==> src/rtl/lat_scoreboard.sv <==
// Register scoreboard for two long-latency units (MDU, FPU): tracks pending GPR/FPR
// destinations, stalls hazardous issues and arbitrates unit writebacks round-robin.
module lat_scoreboard (
    input  logic       clk,
    input  logic       rst,
    input  logic       issue_valid,
    input  logic       issue_long,
    input  logic       issue_unit,
    input  logic       issue_rd_we,
    input  logic       issue_rd_fp,
    input  logic [4:0] issue_rd,
    input  logic [4:0] gpr_raddr1,
    input  logic [4:0] gpr_raddr2,
    input  logic       fpr_re1,
    input  logic       fpr_re2,
    input  logic       fpr_re3,
    input  logic [4:0] fpr_raddr1,
    input  logic [4:0] fpr_raddr2,
    input  logic [4:0] fpr_raddr3,
    input  logic [1:0] unit_done,
    input  logic       flush,
    output logic       sb_stall,
    output logic       issue_fire,
    output logic [1:0] wb_grant,
    output logic       wb_valid,
    output logic       wb_rd_fp,
    output logic [4:0] wb_rd
);

    typedef struct packed {
        logic       busy;
        logic       rd_we;
        logic       rd_fp;
        logic [4:0] rd;
    } unit_rec_t;

    // Bit 0 of the GPR vector is never set, so x0 can be indexed without a special case.
    logic [31:0]      gpr_pend_q;
    logic [31:0]      fpr_pend_q;
    unit_rec_t [1:0]  rec_q;
    logic             rr_fpu_q;   // 1: FPU wins the next tie

    logic raw_hazard;
    logic waw_hazard;
    logic struct_hazard;
    logic granted;
    logic grant_sel;
    logic [1:0] cand;

    assign raw_hazard = ((gpr_raddr1 != 5'd0) && gpr_pend_q[gpr_raddr1])
                     || ((gpr_raddr2 != 5'd0) && gpr_pend_q[gpr_raddr2])
                     || (fpr_re1 && fpr_pend_q[fpr_raddr1])
                     || (fpr_re2 && fpr_pend_q[fpr_raddr2])
                     || (fpr_re3 && fpr_pend_q[fpr_raddr3]);

    assign waw_hazard = issue_rd_we &&
                        (issue_rd_fp ? fpr_pend_q[issue_rd]
                                     : ((issue_rd != 5'd0) && gpr_pend_q[issue_rd]));

    // Busy is registered, so a unit freed by this cycle's grant still looks busy here.
    assign struct_hazard = issue_long && rec_q[issue_unit].busy;

    assign sb_stall   = issue_valid && !flush && (raw_hazard || waw_hazard || struct_hazard);
    assign issue_fire = issue_valid && !sb_stall;

    assign cand = unit_done & {rec_q[1].busy, rec_q[0].busy};

    // NOTE: every output of this block gets a default first, so no latch is inferred.
    always_comb begin
        wb_grant = 2'b00;
        if (!flush) begin
            case (cand)
                2'b01:   wb_grant = 2'b01;
                2'b10:   wb_grant = 2'b10;
                2'b11:   wb_grant = rr_fpu_q ? 2'b10 : 2'b01;
                default: wb_grant = 2'b00;
            endcase
        end
    end

    assign granted   = |wb_grant;
    assign grant_sel = wb_grant[1];
    assign wb_valid  = granted && rec_q[grant_sel].rd_we;
    assign wb_rd_fp  = granted && rec_q[grant_sel].rd_fp;
    assign wb_rd     = granted ? rec_q[grant_sel].rd : 5'd0;

    // NOTE: non-blocking assignments only; where a grant clear and an issue set hit the
    // same bit, the later issue assignment wins, which gives set-over-clear.
    always_ff @(posedge clk) begin
        if (rst) begin
            gpr_pend_q <= '0;
            fpr_pend_q <= '0;
            rec_q      <= '0;
            rr_fpu_q   <= 1'b0;
        end else if (flush) begin
            gpr_pend_q <= '0;
            fpr_pend_q <= '0;
            rec_q[0].busy <= 1'b0;
            rec_q[1].busy <= 1'b0;
        end else begin
            if (granted) begin
                rec_q[grant_sel].busy <= 1'b0;
                rr_fpu_q <= !grant_sel;
                if (rec_q[grant_sel].rd_we) begin
                    if (rec_q[grant_sel].rd_fp)
                        fpr_pend_q[rec_q[grant_sel].rd] <= 1'b0;
                    else
                        gpr_pend_q[rec_q[grant_sel].rd] <= 1'b0;
                end
            end
            if (issue_fire && issue_long) begin
                rec_q[issue_unit] <= '{busy: 1'b1, rd_we: issue_rd_we,
                                       rd_fp: issue_rd_fp, rd: issue_rd};
                if (issue_rd_we) begin
                    if (issue_rd_fp)
                        fpr_pend_q[issue_rd] <= 1'b1;
                    else if (issue_rd != 5'd0)
                        gpr_pend_q[issue_rd] <= 1'b1;
                end
            end
        end
    end

endmodule

==> config.mk <==
export PLATFORM = ihp-sg13g2
export DESIGN_NAME = lat_scoreboard
export DESIGN_NICKNAME = d
export VERILOG_FILES = /design/src/rtl/lat_scoreboard.sv
export SDC_FILE = /design/constraint.sdc
export NUM_CORES = 1
export LEC_CHECK = 0
export CAP_MARGIN = 20
export CORE_ASPECT_RATIO = 0.7
export CORE_MARGIN = 22
export CORE_UTILIZATION = 40
export DETAILED_ROUTE_END_ITERATION = 10
export DONT_BUFFER_PORTS = 1
export GPL_TIMING_DRIVEN = 0
export PLACE_DENSITY = 0.58
export SLEW_MARGIN = 20
export SYNTH_ARGS = -nofsm -noshare
export SYNTH_HDL_FRONTEND = slang
export SYNTH_SLANG_ARGS = --single-unit
==> constraint.sdc <==
create_clock -name clk -period 5.9 [get_ports clk]
set_input_delay 1.18 -clock clk [delete_from_list [all_inputs] [get_ports clk]]
set_output_delay 1.18 -clock clk [all_outputs]
set_load 0.05 [all_outputs]
==> results of run 1 <==
-- cell usage after synthesis, drive strengths merged --
master / n / share of area [%]
dfrbpq: 81 / 34
inv: 16 / 0.77
and2: 16 / 1.3
tiehi: 1 / 0.063
a21o: 29 / 3.2
or4: 5 / 0.63
a22oi: 9 / 0.84
mux4: 33 / 11
nand2b: 11 / 0.86
nand4: 25 / 2.4
nand2: 89 / 5.6
buf: 78 / 7.0
a221oi: 5 / 0.63
o21ai: 55 / 4.3
mux2: 66 / 10
nor2: 34 / 2.1
nor2b: 22 / 1.7
and4: 10 / 1.3
or2: 12 / 0.94
a21oi: 47 / 3.7
nand3b: 6 / 0.66
nor3: 17 / 1.5
nand3: 52 / 4.1
and3: 3 / 0.33
nor4: 6 / 0.66
-- final cells by class --
cell class / count / area (sq um)
tie cells: 81 / 588
multi-input cells: 552 / 6700
inverters: 16 / 88.9
clock buffers: 17 / 749
repair buffers: 32 / 232
clock inverters: 15 / 81.6
flip-flops and latches: 81 / 3970
fillers: 1749 / 15200
plain buffers: 78 / 807
-- sequential cells by signal, summed over array words and instances, names as in the netlist --
| register | flops |
|---|---|
| fpr_pend_q | 32 |
| gpr_pend_q | 32 |
| rec_q | 16 |
| rr_fpu_q | 1 |
-- critical path: stages --
cell	delay [ps]
buf_2	90
buf_8	90
buf_1	220
buf_8	150
buf_1	240
mux2_1	250
a221oi_1	170
a22oi_1	110
o21ai_1	170
and4_1	230
buf_8	100
buf_16	70
buf_1	170
buf_2	140
buf_1	200
o21ai_1	90
inv_1	190
-- cells by family (layout without fill, tap and decap cells) --
| logic type | Yosys count | in the layout | share of synthesized area [%] |
|---|---|---|---|
| other | 1 | 81 | 0.0627 |
| buffers and inverters | 94 | 158 | 7.75 |
| AOI/OAI and AO/OA | 145 | 145 | 12.7 |
| and+or+nand+nor | 308 | 308 | 24.0 |
| muxes | 99 | 99 | 21.2 |
| DFF | 81 | 81 | 34.3 |
-- per-layer routing --
metal	wire, um	part of all wire (%)
Metal2	15400	47
Metal3	16100	49
Metal4	1480	4.5
Metal5	71	0.22
-- power breakdown --
group | total (W) | switching [W] | internal [W]
registers | 0.000747 | 0.000000864 | 0.000746
logic | 0.000137 | 0.0000730 | 0.0000636
clock network | 0.000613 | 0.000199 | 0.000413
total | 0.00150 | 0.000272 | 0.00122
-- final timing paths --
kind	cells past startpoint	from	to
hold reg to reg	2	gpr_pend_q[0]	gpr_pend_q[0]
setup reg to reg	13	fpr_pend_q[29]	rec_q[3]
hold / removal	2	gpr_pend_q[0]	gpr_pend_q[0]
setup / recovery	17	issue_rd[0]	issue_fire
-- metrics by stage --
stage	worst slack, ps	hold WS, ps
6_report	854	279
5_1_grt	720	286
4_1_cts	894	276
3_5_place_dp	902	268
3_3_place_gp	1530	271
2_1_floorplan	1950	248
==> metrics.md, run 1 <==
| Metric | Value |
|---|---|
| Failing checks | max-fanout violations |
| Via/cell ratio | 7.03 |
| 1st-iter DRT viols | 474 |
| Nets | 902 |
| Dpl cells | 840 |
| Commonest non-fill, non-tap cell in the layout | nand2_1 |
| Slew at the pin closest to its max-slew limit | 754 ps |
| Max-fanout violation count | 1 |
| Layout area overhead | 14.2% |
| Pre-antenna DRT Iters | 5 |
| Final min period | 5050 ps |
| Port Buf Inserts | 0 |
| Gp weighted congestion | 0.519 |
| Std-Cell Rows | 37 |
| WL per Instance | 37.8 um |
| Reg2reg setup slack | 3410 ps |
| Worst relative slew slack | 69.9% |
| Clk slew on worst S/H paths | 30 ps |
| Share of layout cells above drive strength 1 | 6.42% |
| Max Root-Sink Buffers | 2 |
| Final Util | 46.5% |
| GRT Metal4 Usage | 0.216% |
| Metal3 Resource Use GR | 16.5% |
| Vias | 6132 |
| Netlist Area Pre-Place | 11600 sq um |
| Initial antenna violation count | 0 |
| Total Neg Setup Slack | 0 ps |
| CP Class | in2out |
| Post-DP HPWL | 26.2 mm |
| Commonest non-fill, non-tap cells in the layout | nand2_1, dfrbpq_1, tiehi, buf_1, mux2_1 |
| Cells after Synth | 728 |
| CTS tree | built |
| Critical path endpoint category | output pin |
| Num Clock Sinks | 81 |
| First-pass GRT wire length | 48.8 mm |
| Fin crit share | 85.5% |
| RSZ-0062 raised after global routing | false |
| Post-route ant nets | 0 |
| Starting density of the core | 40.7% |
| WL final | 33.0 mm |
| H-tree lvl count | 4 |
| MaxCap Viol Count | 0 |
| Seq/Total Area, Yosys | 34.3% |
| Layout Cells excl Fill | 872 |
| Core area | 28400 sq um |
| Tap cells | 0 |
| Number of global-route vias before repair | 6171 |
| Req. time, crit path | 4720 ps |
| Resized Gates After CTS | 0 |
| Yosys warns | 1 |
| GRT Resource Usage Total | 9.65% |
| Antenna diodes | 0 |
| Gr busiest metal | Metal2 |
| Total power | 0.00150 W |
| Vert. Die Dim | 186 um |
| Max FO, Critical Path | 8 |
| FMAX | 0.198 GHz |
| Max VDD drop | 0.00332 V |
| Inserted Clock Buffers | 17 |
| Final hold viol count | 0 |
| Yosys cell types | 33 |
| Hold-fix buffer count after cts | 0 |
| Congestion Overflow GR | 0 |
| Avg Synthesized Cell Area | 15.9 sq um |
| Crit path DAT | 3870 ps |
| Grt Metal2 use | 22.7% |
| Setup bufs post-CTS | 0 |
| Die width | 247 um |
| I/O Pins | 54 |
| Leakage | 1000 nW |
| Largest net degree at the start of global routing | 17 |
| Yosys reg bits | 81 |
| Critical Path Start Type | input pin |
| Pwr Density | 113 nW/um^2 |
| Dpl cell area | 12400 sq um |
| DIE AREA | 46100 sq um |
| Worst Hold Class | reg2reg |
| Layout Skew | 4.78 ps |
| # setup viols final | 0 |
| Slew Viols, Final | 0 |
| Clk root buf | buf_8 |
| Residual DRC | 0 |
| Status | finished, violations left |
| Clock Latency Late Sink | 300 ps |
| Final Cell Area | 13200 sq um |
No activity file was read; power rests on OpenSTA's default activity.
==> run 2, diff against run 1 <==
--- a/config.mk
+++ b/config.mk
@@ -6,14 +6,17 @@
 export NUM_CORES = 1
 export LEC_CHECK = 0
 export CAP_MARGIN = 20
+export CELL_PAD_IN_SITES_DETAIL_PLACEMENT = 0
+export CELL_PAD_IN_SITES_GLOBAL_PLACEMENT = 1
 export CORE_ASPECT_RATIO = 0.7
 export CORE_MARGIN = 22
 export CORE_UTILIZATION = 40
 export DETAILED_ROUTE_END_ITERATION = 10
 export DONT_BUFFER_PORTS = 1
 export GPL_TIMING_DRIVEN = 0
-export PLACE_DENSITY = 0.58
-export SLEW_MARGIN = 20
+export PLACE_DENSITY = 0.69
+export SLEW_MARGIN = 30
 export SYNTH_ARGS = -nofsm -noshare
 export SYNTH_HDL_FRONTEND = slang
 export SYNTH_SLANG_ARGS = --single-unit
+export TNS_END_PERCENT = 30
==> run 2 against run 1 <==
Net effect: the flow still finishes with violations (max-fanout violations); utilization unchanged; final cell count unchanged; design area unchanged; critical path type unchanged; critical endpoint unchanged; largest power group unchanged.
==> metrics.md, run 2 (synthesis gave the netlist of run 1 again) <==
| Metric | Value |
|---|---|
| Hold Crit Endpoint | gpr_pend_q[0] |
| WL final | 33.5 mm |
| Initial antenna violation count | 0 |
| R2R Path Start | fpr_pend_q[31] |
| I/O Pins | 54 |
| CTS tree | built |
| Final hold viol count | 0 |
| Pwr Density | 114 nW/um^2 |
| Commonest non-fill, non-tap cell in the layout | nand2_1 |
| Commonest non-fill, non-tap cells in the layout | nand2_1, dfrbpq_1, tiehi, buf_1, mux2_1 |
| Crit path cell chain | buf_2, buf_8, buf_1, buf_8, buf_1, mux2_1, a221oi_1, a22oi_1, o21ai_1, and4_1, buf_8, buf_16, buf_1, buf_2, buf_1, o21ai_1, inv_1 |
| Layout Skew | 3.59 ps |
| Std-Cell Rows | 37 |
| Vias | 6099 |
| Die width | 247 um |
| Total Neg Setup Slack | 0 ps |
| FF-to-FF End | rec_q[4] |
| Metal4 wire len | 1.15 mm |
| Max Root-Sink Buffers | 2 |
| Max VDD drop | 0.00215 V |
| Tap cells | 0 |
| Reg2reg setup slack | 3360 ps |
| Failing checks | max-fanout violations |
| Clk root buf | buf_8 |
| # setup viols final | 0 |
| WL per Instance | 38.4 um |
| CP max stage delay | 240 ps |
| MaxCap Viol Count | 0 |
| Final min period | 5130 ps |
| 1st-iter DRT viols | 453 |
| Hold wc startpoint | gpr_pend_q[0] |
| Max-fanout violation count | 1 |
| Slew at the pin closest to its max-slew limit | 687 ps |
| CP Buf/Inv Count | 11 |
| Starting density of the core | 40.7% |
| Port Buf Inserts | 0 |
| Leakage | 1010 nW |
| Worst Hold Class | reg2reg |
| FMAX | 0.195 GHz |
| RSZ-0062 raised after global routing | false |
| Largest net degree at the start of global routing | 17 |
| Number of global-route vias before repair | 6138 |
| DIE AREA | 46100 sq um |
| Worst path most repeated cell | buf_1 |
| Post-DP HPWL | 26.4 mm |
| Max FO, Critical Path | 8 |
| Metal3 wire length | 17.0 mm |
| Crit path DAT | 3950 ps |
| Clock Latency Late Sink | 310 ps |
| Share of layout cells above drive strength 1 | 6.42% |
| Cells on Worst Hold Path | 2 |
| GRT Resource Usage Total | 9.72% |
| Pre-antenna DRT Iters | 4 |
| Critical Path Start Type | input pin |
| CP Class | in2out |
| Setup bufs post-CTS | 0 |
| Crit path max-delay family | buffers and inverters |
| Dpl cell area | 12400 sq um |
| Residual DRC | 0 |
| Worst relative slew slack | 72.6% |
| Num Clock Sinks | 81 |
| Antenna diodes | 0 |
| R2R cell count | 13 |
| Status | finished, violations left |
| Critical path endpoint category | output pin |
| Inserted Clock Buffers | 17 |
| First-pass GRT wire length | 48.6 mm |
| Congestion Overflow GR | 0 |
| WL Metal2 | 15.3 mm |
| Vert. Die Dim | 186 um |
| Clk slew on worst S/H paths | 30 ps |
| Filler cell count | 1691 |
| Core area | 28400 sq um |
| Via/cell ratio | 6.99 |
| Post-route ant nets | 0 |
| Nets | 902 |
| Resized Gates After CTS | 0 |
| Hold-fix buffer count after cts | 0 |
| Biggest regs | fpr_pend_q (32), gpr_pend_q (32), rec_q (16) |
| Final Cell Area | 13200 sq um |
| Fin crit share | 87.0% |
| H-tree lvl count | 4 |
| Slowest cell on crit path | and4_1 |
| Slew Viols, Final | 0 |
| Req. time, crit path | 4720 ps |
| Gp weighted congestion | 0.530 |
| Layout area overhead | 14.2% |
[run 2: cell type report]
class | instances | area [sq um] | area share, %
Multi-Input combinational cell | 552 | 6700 | 50.7
Sequential cell | 81 | 3970 | 30.0
Buffer | 78 | 807 | 6.11
Clock buffer | 17 | 749 | 5.67
Tie cell | 81 | 588 | 4.45
Timing Repair Buffer | 32 | 232 | 1.76
Inverter | 16 | 88.9 | 0.673
Clock inverter | 15 | 81.6 | 0.618
[run 2: power by group]
| part | total, W | switching [W] | internal, W |
|---|---|---|---|
| combinational | 0.000138 | 0.0000742 | 0.0000636 |
| sequential | 0.000747 | 0.000000856 | 0.000746 |
| clock | 0.000622 | 0.000208 | 0.000414 |
[run 2: tightest hold or removal path, stage by stage, from the launching register on]
cell	delay, ps
dfrbpq_1	180
nand2_1	40
a21oi_1	30
[run 2: layer usage]
layer,global-route usage (%),up-vias,part of all wire (%)
Metal4,0.236,13,3.4
Metal1,-,2917,-
Metal5,0,-,0.22
Metal3,17.5,191,51
Metal2,21.6,2978,46
[run 2: stage by stage]
stage | util [%] | hold WS [ps] | instances | power (W) | setup WS [ps]
after floorplan | - | 248 | 808 | 0.000855 | 1950
after global placement | 42.8 | 260 | 808 | 0.000880 | 1590
after detailed placement | 43.6 | 265 | 840 | 0.000888 | 818
after CTS | 46.5 | 274 | 872 | 0.00151 | 812
after global routing | 46.5 | 286 | 872 | 0.00154 | 667
final | 46.5 | 278 | 872 | 0.00151 | 768
[run 2: how the worst max path moves through the flow]
stage / slack [ps] / cells past startpoint / to / from
after floorplan: 1950 / 11 / sb_stall / fpr_raddr1[0]
final: 770 / 17 / issue_fire / issue_rd[0]
after CTS: 810 / 17 / issue_fire / issue_rd[0]
after detailed placement: 820 / 17 / issue_fire / issue_rd[0]
after global placement: 1590 / 11 / sb_stall / issue_rd[1]
after global routing: 670 / 17 / issue_fire / issue_rd[0]
==> run 3, diff against run 2 <==
--- a/config.mk
+++ b/config.mk
@@ -5,16 +5,17 @@
 export SDC_FILE = /design/constraint.sdc
 export NUM_CORES = 1
 export LEC_CHECK = 0
+export ABC_CLOCK_PERIOD_IN_PS = 5900
 export CAP_MARGIN = 20
 export CELL_PAD_IN_SITES_DETAIL_PLACEMENT = 0
 export CELL_PAD_IN_SITES_GLOBAL_PLACEMENT = 1
 export CORE_ASPECT_RATIO = 0.7
-export CORE_MARGIN = 22
+export CORE_MARGIN = 30
 export CORE_UTILIZATION = 40
 export DETAILED_ROUTE_END_ITERATION = 10
 export DONT_BUFFER_PORTS = 1
 export GPL_TIMING_DRIVEN = 0
-export PLACE_DENSITY = 0.69
+export PLACE_DENSITY = 0.77
 export SLEW_MARGIN = 30
 export SYNTH_ARGS = -nofsm -noshare
 export SYNTH_HDL_FRONTEND = slang
==> run 3 against run 2 <==
Net effect: the flow still finishes with violations (max-fanout violations); register-to-register slack improved by 140 ps; die area grew 16%; global-route usage decreased by 1.9 points; worst setup slack improved by 74 ps; first-iteration DRC count is 23% lower; sequential share of layout area did not move; sequential cell count stayed put; via count shrank 3.2%; clock skew increased by 2.5 ps; final cell count stayed put; highest routed layer unchanged.
==> metrics.md, run 3 (synthesis gave the netlist of run 1 again) <==
| Metric | Value |
|---|---|
| Status | finished, violations left |
| Vert. Die Dim | 202 um |
| CTS tree | built |
| Final hold viol count | 0 |
| Final min period | 5060 ps |
| Max FO, Critical Path | 8 |
| Pre-CTS setup slack | 927 ps |
| Starting density of the core | 40.8% |
| Port Buf Inserts | 0 |
| # setup viols final | 0 |
| Post-DP HPWL | 25.2 mm |
| Gp weighted congestion | 0.533 |
| Core area | 28300 sq um |
| Worst Hold Class | reg2reg |
| Layout area overhead | 14.2% |
| Req. time, crit path | 4720 ps |
| Clk slew on worst S/H paths | 30 ps |
| WL final | 32.0 mm |
| WL per Instance | 36.7 um |
| Commonest non-fill, non-tap cells in the layout | nand2_1, dfrbpq_1, tiehi, buf_1, mux2_1 |
| Pre-antenna DRT Iters | 5 |
| Max-fanout violation count | 1 |
| FMAX | 0.198 GHz |
| Final Cell Area | 13200 sq um |
| Num Clock Sinks | 81 |
| Inserted Clock Buffers | 17 |
| I/O Pins | 54 |
| Filler cell count | 1700 |
| Resized Gates After CTS | 0 |
| Setup bufs post-CTS | 0 |
| RSZ-0062 raised after global routing | false |
| Commonest non-fill, non-tap cell in the layout | nand2_1 |
| Biggest regs | fpr_pend_q (32), gpr_pend_q (32), rec_q (16) |
| Std-Cell Rows | 37 |
| Hold-fix buffer count after cts | 0 |
| Max Root-Sink Buffers | 2 |
| Initial antenna violation count | 0 |
| Dpl cell area | 12400 sq um |
| Final Util | 46.6% |
| Tap cells | 0 |
| H-tree lvl count | 4 |
| Post-route ant nets | 0 |
| Crit path DAT | 3880 ps |
| Slew Viols, Final | 0 |
| Slew at the pin closest to its max-slew limit | 805 ps |
| Leakage | 1010 nW |
| Worst relative slew slack | 67.9% |
| DIE AREA | 53300 sq um |
| Failing checks | max-fanout violations |
| Critical path endpoint category | output pin |
| MaxCap Viol Count | 0 |
| Residual DRC | 0 |
| Via/cell ratio | 6.77 |
| Nets | 902 |
| Antenna diodes | 0 |
| Total Neg Setup Slack | 0 ps |
| CP Class | in2out |
| Max VDD drop | 0.00441 V |
| Congestion Overflow GR | 0 |
| Fin crit share | 85.7% |
| GRT Resource Usage Total | 7.86% |
| First-pass GRT wire length | 46.9 mm |
| Pwr Density | 113 nW/um^2 |
| Critical Path Start Type | input pin |
| Clock Latency Late Sink | 300 ps |
| Layout Skew | 6.12 ps |
| Setup WS post-layout | 842 ps |
| 1st-iter DRT viols | 349 |
| Vias | 5906 |
| Die width | 263 um |
| Number of global-route vias before repair | 6079 |
| Clk root buf | buf_8 |
| Share of layout cells above drive strength 1 | 6.42% |
| Largest net degree at the start of global routing | 17 |
-- run 3: cell counts in the layout (fill, tap and decap cells not counted) --
No cell type changed its count.
-- run 3: final timing paths --
check                           cells after the start      startpoint  slack, ps             to
worst min register to register                      2   gpr_pend_q[0]        280  gpr_pend_q[0]
worst max-delay path                               17     issue_rd[0]        840     issue_fire
worst min-delay path                                2   gpr_pend_q[0]        280  gpr_pend_q[0]
worst max register to register                     13  fpr_pend_q[30]       3500       rec_q[2]
-- run 3: power by group --
group          switching, W  total [W]  internal (W)
registers       0.000000837   0.000747      0.000746
clock network      0.000199   0.000613      0.000413
logic             0.0000718   0.000135     0.0000636
total              0.000271    0.00149       0.00122
-- run 3: critical path, stage by stage --
cell      delay (ps)
buf_2             90
buf_8             90
buf_1            220
buf_8            140
buf_1            250
mux2_1           230
a221oi_1         160
a22oi_1          120
o21ai_1          220
and4_1           230
buf_8             90
buf_16            70
buf_1            180
buf_2            140
buf_1            190
o21ai_1           90
inv_1            190
-- run 3: cell type report --
cell class | instances | area (sq um) | area share (%)
plain buffers | 78 | 807 | 6.11
tie cells | 81 | 588 | 4.45
multi-input cells | 552 | 6700 | 50.7
inverters | 16 | 88.9 | 0.673
repair buffers | 32 | 232 | 1.76
flip-flops and latches | 81 | 3970 | 30.0
clock buffers | 17 | 749 | 5.67
clock inverters | 15 | 81.6 | 0.618
-- run 3: metal layers --
layer,wire length (um),part of all wire (%),vias up,track usage (%)
Metal5,12,0.037,-,0.00647
Metal1,-,-,2917,-
Metal4,1280,4.0,6,0.279
Metal3,16600,52,185,14.7
Metal2,14200,44,2798,16.6
-- run 3: stage by stage --
step	total power [W]	std cells	hold slack (ps)
finish	0.00149	872	282
global route	0.00153	872	300
CTS	0.00150	872	283
detailed placement	0.000886	840	275
global placement	0.000879	808	275
floorplan	0.000855	808	248
